`config.mk`:
```
export PLATFORM = ihp-sg13g2
export DESIGN_NAME = mem_1r1w_masked_fwd
export DESIGN_NICKNAME = d
export VERILOG_FILES = /design/src/rtl/mem_1r1w_masked_fwd.sv
export SDC_FILE = /design/constraint.sdc
export NUM_CORES = 2
export LEC_CHECK = 0
export ABC_CLOCK_PERIOD_IN_PS = 10200
export BUFFER_PORTS_ARGS = -buffer_cell sg13g2_buf_2
export CAP_MARGIN = 5
export CORE_ASPECT_RATIO = 0.7
export CORE_UTILIZATION = 55
export CTS_CLUSTER_SIZE = 6
export DETAILED_ROUTE_END_ITERATION = 16
export GPL_TIMING_DRIVEN = 0
export PLACE_DENSITY = 0.74
export SLEW_MARGIN = 10
export SYNTH_ARGS = -nofsm -noshare
export SYNTH_HDL_FRONTEND = slang
export SYNTH_SLANG_ARGS = --single-unit
```
`constraint.sdc`:
```
create_clock -name clock -period 10.2 [get_ports clock]
set_input_delay 1.53 -clock clock [delete_from_list [all_inputs] [get_ports clock]]
set_output_delay 1.53 -clock clock [all_outputs]
set_load 0.01 [all_outputs]
```
`src/rtl/mem_1r1w_masked_fwd.sv`:
```
// mem_1r1w_masked_fwd: single-clock 1R1W memory with per-lane write masks,
// same-cycle write-to-read forwarding, per-lane valid tracking (so unwritten
// lanes read as zero after reset) and an optional output register.
//
// Read handshake: a read is requested by R0_en=1 on a rising edge. Exactly
// 1+OUT_REG edges later R0_valid is high for one cycle per request, and
// R0_data carries that request's result. R0_data holds its last value
// while R0_valid=0. There is no back-pressure, so one read per cycle is
// always accepted.
module mem_1r1w_masked_fwd #(
  parameter int DEPTH     = 32,
  parameter int WIDTH     = 64,
  parameter int MASK_GRAN = 8,
  parameter int OUT_REG   = 0,
  localparam int NLANES   = WIDTH / MASK_GRAN,
  localparam int ADDR_W   = (DEPTH > 2) ? $clog2(DEPTH) : 1
) (
  input  logic              clock,
  input  logic              reset,
  input  logic [ADDR_W-1:0] R0_addr,
  input  logic              R0_en,
  output logic [WIDTH-1:0]  R0_data,
  output logic              R0_valid,
  input  logic [ADDR_W-1:0] W0_addr,
  input  logic              W0_en,
  input  logic [WIDTH-1:0]  W0_data,
  input  logic [NLANES-1:0] W0_mask
);

  // DEPTH always fits in ADDR_W+1 bits, which also covers power-of-two depths.
  localparam logic [ADDR_W:0] DEPTH_W = (ADDR_W + 1)'(DEPTH);

  logic [WIDTH-1:0]  mem        [DEPTH];
  logic [NLANES-1:0] lane_valid [DEPTH];

  logic             rd_in_range;
  logic             wr_in_range;
  logic             fwd_hit;
  logic [WIDTH-1:0] rd_word;
  logic [WIDTH-1:0] s1_data;
  logic             s1_valid;

  assign rd_in_range = ({1'b0, R0_addr} < DEPTH_W);
  assign wr_in_range = ({1'b0, W0_addr} < DEPTH_W);
  // Equal addresses with an in-range read imply an in-range write.
  assign fwd_hit     = W0_en && (W0_addr == R0_addr);

  // Per-lane read word: forwarded write lane, else stored lane if valid, else zero.
  always_comb begin
    rd_word = '0;
    if (rd_in_range) begin
      for (int i = 0; i < NLANES; i++) begin
        if (fwd_hit && W0_mask[i]) begin
          rd_word[i*MASK_GRAN +: MASK_GRAN] = W0_data[i*MASK_GRAN +: MASK_GRAN];
        end else if (lane_valid[R0_addr][i]) begin
          rd_word[i*MASK_GRAN +: MASK_GRAN] = mem[R0_addr][i*MASK_GRAN +: MASK_GRAN];
        end
      end
    end
  end

  // Storage array: masked lane writes, never reset.
  always_ff @(posedge clock) begin
    if (W0_en && wr_in_range) begin
      for (int i = 0; i < NLANES; i++) begin
        if (W0_mask[i]) begin
          mem[W0_addr][i*MASK_GRAN +: MASK_GRAN] <= W0_data[i*MASK_GRAN +: MASK_GRAN];
        end
      end
    end
  end

  // Lane-valid bits: cleared by reset, set by each masked lane write.
  always_ff @(posedge clock or posedge reset) begin
    if (reset) begin
      for (int d = 0; d < DEPTH; d++) begin
        lane_valid[d] <= '0;
      end
    end else if (W0_en && wr_in_range) begin
      lane_valid[W0_addr] <= lane_valid[W0_addr] | W0_mask;
    end
  end

  // Read stage 1: capture the read word on a request, hold data otherwise.
  always_ff @(posedge clock or posedge reset) begin
    if (reset) begin
      s1_valid <= 1'b0;
      s1_data  <= '0;
    end else begin
      s1_valid <= R0_en;
      if (R0_en) begin
        s1_data <= rd_word;
      end
    end
  end

  generate
    if (OUT_REG != 0) begin : g_out_reg
      logic [WIDTH-1:0] s2_data;
      logic             s2_valid;

      // Read stage 2: register stage-1 data only when it carries a result.
      always_ff @(posedge clock or posedge reset) begin
        if (reset) begin
          s2_valid <= 1'b0;
          s2_data  <= '0;
        end else begin
          s2_valid <= s1_valid;
          if (s1_valid) begin
            s2_data <= s1_data;
          end
        end
      end

      assign R0_data  = s2_data;
      assign R0_valid = s2_valid;
    end else begin : g_no_out_reg
      assign R0_data  = s1_data;
      assign R0_valid = s1_valid;
    end
  endgenerate

endmodule

```
==> flow_summary.html <==
<table>
<tr><th>Metric</th><th>Value</th></tr>
<tr><th colspan="2">Worst setup path</th></tr>
<tr><td>Data required time of the critical path</td><td>between 10,000 and 15,000 ps</td></tr>
<tr><td>Crit Path Class</td><td>primary input to flop</td></tr>
<tr><td>Reg2reg start</td><td>lane_valid[186]</td></tr>
<tr><td>Reg2Reg Depth</td><td>7</td></tr>
<tr><td>Capturing element type of the critical path</td><td>flop</td></tr>
<tr><td>Critical path startpoint category</td><td>primary input</td></tr>
<tr><td>Worst endpoint data arrival time</td><td>roughly 5700 ps</td></tr>
<tr><td>Highest net fanout along the worst path</td><td>8</td></tr>
<tr><td>Reg-to-reg critical path endpoint</td><td>R0_data[22]</td></tr>
<tr><td>FF-to-FF setup slack</td><td>8450 ps</td></tr>
<tr><th colspan="2">Synth</th></tr>
<tr><td>Register bit count reported by yosys</td><td>between 2k and 2.5k</td></tr>
<tr><td>Portion of the post-synthesis area used by sequential elements</td><td>a little under three fifths</td></tr>
<tr><td>Syn. warnings</td><td>1</td></tr>
<tr><td>Count of cell types in the netlist</td><td>38</td></tr>
<tr><td>Mapped cell area</td><td>approximately 210,000 um2</td></tr>
<tr><td>Average cell area after synthesis</td><td>~27 um2</td></tr>
<tr><td>Cells after synthesis</td><td>7,821</td></tr>
<tr><th colspan="2">STA</th></tr>
<tr><td>Final Worst Setup Slack</td><td>4780 ps</td></tr>
<tr><td>Number of pins with negative max-slew slack in the final report</td><td>0</td></tr>
<tr><td>Max Fclk</td><td>185 MHz</td></tr>
<tr><td>Number of max-fanout violations in the final report</td><td>2</td></tr>
<tr><td>Final hold vios</td><td>0</td></tr>
<tr><td>Worst hold margin</td><td>313 ps</td></tr>
<tr><td>Clock period minus final worst setup slack</td><td>5420 ps</td></tr>
<tr><td>Transition at the pin with the smallest max-transition slack</td><td>1020 ps</td></tr>
<tr><td>Tcrit/Tclk final</td><td>between 50% and 60%</td></tr>
<tr><td>Max-Slew Margin vs Limit</td><td>59.4%</td></tr>
<tr><td>Setup Viol. Count Final</td><td>0</td></tr>
<tr><td>Unrepaired setup endpoints after global routing</td><td>no</td></tr>
<tr><td>Aggregate negative setup slack</td><td>0 ps</td></tr>
<tr><td>Largest clock skew in the final design</td><td>between 15 and 20 ps</td></tr>
<tr><th colspan="2">Die</th></tr>
<tr><td>Well-tap cell count</td><td>0</td></tr>
<tr><td>DIE WIDTH</td><td>just under 800 um</td></tr>
<tr><td>DIE HEIGHT</td><td>549 um</td></tr>
<tr><td>Area of the die</td><td>between 400,000 and 500,000 um2</td></tr>
<tr><td>Count of pins on the block boundary</td><td>151</td></tr>
<tr><td>Number of standard-cell rows in the floorplan</td><td>135</td></tr>
<tr><td>Area inside the core boundary</td><td>around 370,000 um2</td></tr>
<tr><td>Initial core utilization</td><td>~55%</td></tr>
<tr><th colspan="2">Worst hold path</th></tr>
<tr><td>Terminating pin of the worst hold path</td><td>mem[5][43]</td></tr>
<tr><td>Path type of the worst min-delay path</td><td>flop to flop</td></tr>
<tr><td>Cell depth of the worst min-delay path</td><td>1</td></tr>
<tr><td>Min-Delay Startpoint</td><td>mem[5][43]</td></tr>
<tr><th colspan="2">Clocking</th></tr>
<tr><td>Later-pin clock latency in the skew report</td><td>between 400 and 500 ps</td></tr>
<tr><td>Largest buffer count on any clock path</td><td>4</td></tr>
<tr><td>Clock buffer count from CTS</td><td>between 400 and 500</td></tr>
<tr><td>Post-CTS clock slew at the launch and capture registers of the worst setup and hold paths</td><td>approximately 20 ps</td></tr>
<tr><td>Total clock sinks</td><td>2,369</td></tr>
<tr><td>H-tree Lvls</td><td>6</td></tr>
<tr><td>CTS root buf</td><td>buf_16</td></tr>
<tr><td>Setup bufs post-CTS</td><td>0</td></tr>
<tr><td>Clock tree from TritonCTS</td><td>built</td></tr>
<tr><td>Number of instances resized during post-cts repair</td><td>0</td></tr>
<tr><td>Number of hold buffers added after cts</td><td>0</td></tr>
<tr><th colspan="2">Route</th></tr>
<tr><td>Number of remaining DRC errors</td><td>0</td></tr>
<tr><td>First drt pass iteration count</td><td>5</td></tr>
<tr><td>Initial DRC Count</td><td>6,254</td></tr>
<tr><td>Routed len/inst</td><td>54.3 um</td></tr>
<tr><td>Sum of Metal4 wire segment lengths after detailed routing</td><td>38,900 um</td></tr>
<tr><td>Average via count per standard cell</td><td>about 7.0</td></tr>
<tr><td>Drt total wl</td><td>601,000 um</td></tr>
<tr><td>DRT Metal2 WL</td><td>246,000 um</td></tr>
<tr><td>Overall via count from detail_route</td><td>77.1k</td></tr>
<tr><td>Routed wire length on Metal3</td><td>296,000 um</td></tr>
<tr><td>Detail Route Antenna Nets</td><td>0</td></tr>
<tr><th colspan="2">Global route</th></tr>
<tr><td>Antenna violations before repair</td><td>10</td></tr>
<tr><td>Gr ovfl total</td><td>0</td></tr>
<tr><td>Global-route usage over all layers</td><td>17.7%</td></tr>
<tr><td>Via count of the first global-routing pass</td><td>79.2k</td></tr>
<tr><td>Global-route wire length before repair</td><td>804,000 um</td></tr>
<tr><td>Largest net degree at the start of global routing</td><td>9</td></tr>
<tr><th colspan="2">Power</th></tr>
<tr><td>LEAKAGE</td><td>a little under 10 uW</td></tr>
<tr><td>Power share of the sequential group</td><td>53.0%</td></tr>
<tr><td>Internal Dissipation</td><td>between 20,000 and 25,000 uW</td></tr>
<tr><td>Switching share of power</td><td>17.8%</td></tr>
<tr><td>Clock network fraction of design power</td><td>38.1%</td></tr>
<tr><td>Power density normalized to cell area</td><td>112 nW/um2</td></tr>
<tr><td>Logic gate share of total power</td><td>8.9%</td></tr>
<tr><td>VDD IR max</td><td>roughly 0.0023 V</td></tr>
<tr><td>NetSw</td><td>5020 uW</td></tr>
<tr><th colspan="2">Final layout</th></tr>
<tr><td>Storage cell area</td><td>116,000 um2</td></tr>
<tr><td>Final-layout fill cell count</td><td>15.6k</td></tr>
<tr><td>Number of nets at the end of the flow</td><td>11.1k</td></tr>
<tr><td>Final non-filler cell total</td><td>11.1k</td></tr>
<tr><td>Multi-input gate area in the final layout</td><td>approximately 78,000 um2</td></tr>
<tr><td>Fraction of final layout cells with drive strength greater than 1</td><td>between 10% and 20%</td></tr>
<tr><td>Area growth, synth to finish</td><td>20.9%</td></tr>
<tr><th colspan="2">Flow run</th></tr>
<tr><td>Count of max-cap constraint violations</td><td>0</td></tr>
<tr><th colspan="2">Status</th></tr>
<tr><td>Run status</td><td>finished, violations left</td></tr>
<tr><td>Violated checks</td><td>fanout limit</td></tr>
<tr><th colspan="2">Placed design</th></tr>
<tr><td>Buffers on Ports</td><td>67</td></tr>
<tr><td>Final weighted congestion of routability-driven global placement</td><td>0.591</td></tr>
<tr><td>Placement-stage worst setup slack</td><td>4440 ps</td></tr>
<tr><td>Hpwl dp</td><td>between 400,000 and 500,000 um</td></tr>
<tr><td>Number of cells in the design after placement</td><td>10.5k</td></tr>
</table>
-- flip-flops by register name, indices dropped and copies added (netlist names) --
signal,flops
R0_data,64
R0_valid,1
lane_valid,256
mem,2048
-- Yosys cell counts (all sizes together) --
master / instances / area (um2)
and2: 211 / 1910
tiehi: 1 / 7.26
and4: 8 / 116
or4: 1 / 14.5
nor3: 28 / 269
a21o: 5 / 63.5
dfrbpq: 2369 / 116000
o21ai: 214 / 1940
buf: 959 / 13400
mux2: 2222 / 40300
a221oi: 78 / 1130
a21oi: 252 / 2350
a22oi: 192 / 2080
or2: 9 / 81.6
nand2: 146 / 1150
nor2: 266 / 2050
nand3b: 3 / 38.1
mux4: 588 / 22400
xnor2: 5 / 72.6
nand2b: 184 / 1670
and3: 5 / 63.5
nor4: 7 / 142
inv: 16 / 90.7
nand3: 28 / 254
nand4: 7 / 76.2
nor2b: 17 / 180
-- metrics by stage --
step	util (%)	total power [uW]	cell area (um2)
after global routing	67.1	28600	251000
after CTS	67.1	27900	251000
final	67.1	28100	252000
after detailed placement	60.8	17400	228000
after global placement	59.6	17200	223000
after floorplan	-	16500	223000
-- area by class of cell --
type	instances	share of cell area [%]
Clock inverter	1	0.00216
Inverter	16	0.0361
Tie cell	2048	5.91
Multi-Input combinational cell	4476	31.2
Sequential cell	2369	46.1
Timing Repair Buffer	675	2.00
Antenna cell	5	0.0108
Clock buffer	521	9.40
Buffer	959	5.34
-- cells in the final DEF, fill, tap and decap left out, types with 2 or more instances in the layout --
cell	instances
inv_2	2
nand2b_1	183
buf_16	534
mux2_1	2222
nand2_2	26
o21ai_1	214
buf_1	899
a221oi_1	78
nand4_1	7
nand3b_1	3
a21oi_2	11
nor3_1	26
buf_4	229
nor2b_2	7
nand2_1	120
inv_1	15
a22oi_1	192
nor3_2	2
a21o_1	5
a21oi_1	241
and2_1	211
and4_1	8
mux4_1	588
nor4_2	6
and3_1	5
tiehi	2048
xnor2_1	5
buf_8	244
dfrbpq_1	2369
nor2_1	234
nand3_1	28
or2_1	9
nor2_2	32
buf_2	249
antennanp	5
nor2b_1	10
-- power groups by stage --
stage	logic, uW	registers [uW]	clock network, uW
2_1_floorplan	1730	14800	0
3_3_place_gp	2230	15000	0
3_5_place_dp	2400	15000	0
4_1_cts	2430	14900	10600
5_1_grt	2620	15000	11000
6_report	2500	14900	10700
-- cells by family (layout without fill, tap and decap cells) --
kind of cell              Yosys count  in the layout  synth area share (%)
muxes                            2810           2810                  30.2
DFF                              2369           2369                  55.8
buffers and inverters             975           2172                  6.50
and+or+nand+nor                   920            920                  3.86
AOI/OAI and AO/OA                 741            741                  3.64
xor gates and xnor gates            5              5                0.0349
other                               1           2053               0.00349
-- worst max-delay path, cell delays in order --
cell	delay, ps
buf_2	110
buf_8	110
buf_1	350
buf_8	180
buf_1	330
buf_8	190
buf_1	460
buf_8	210
buf_1	620
buf_4	330
buf_1	550
mux2_1	310
a22oi_1	90
and2_1	210
o21ai_1	110
-- worst max-delay path by stage --
stage / startpoint / endpoint / cells past startpoint
finish: R0_addr[0] / R0_data[20] / 15
floorplan: reset / R0_data[0] / 1
CTS: R0_addr[0] / R0_data[20] / 15
global placement: reset / R0_data[15] / 2
global route: R0_addr[0] / R0_data[20] / 15
detailed placement: R0_addr[0] / R0_data[20] / 15
-- layer usage --
layer	track usage, %	share of wire, %	vias up
Metal5	1.87	3.3	-
Metal4	2.18	6.5	512
Metal3	32.2	49	3539
Metal2	34.4	41	37524
Metal1	-	-	35477
No activity file was read; power rests on OpenSTA's default activity.
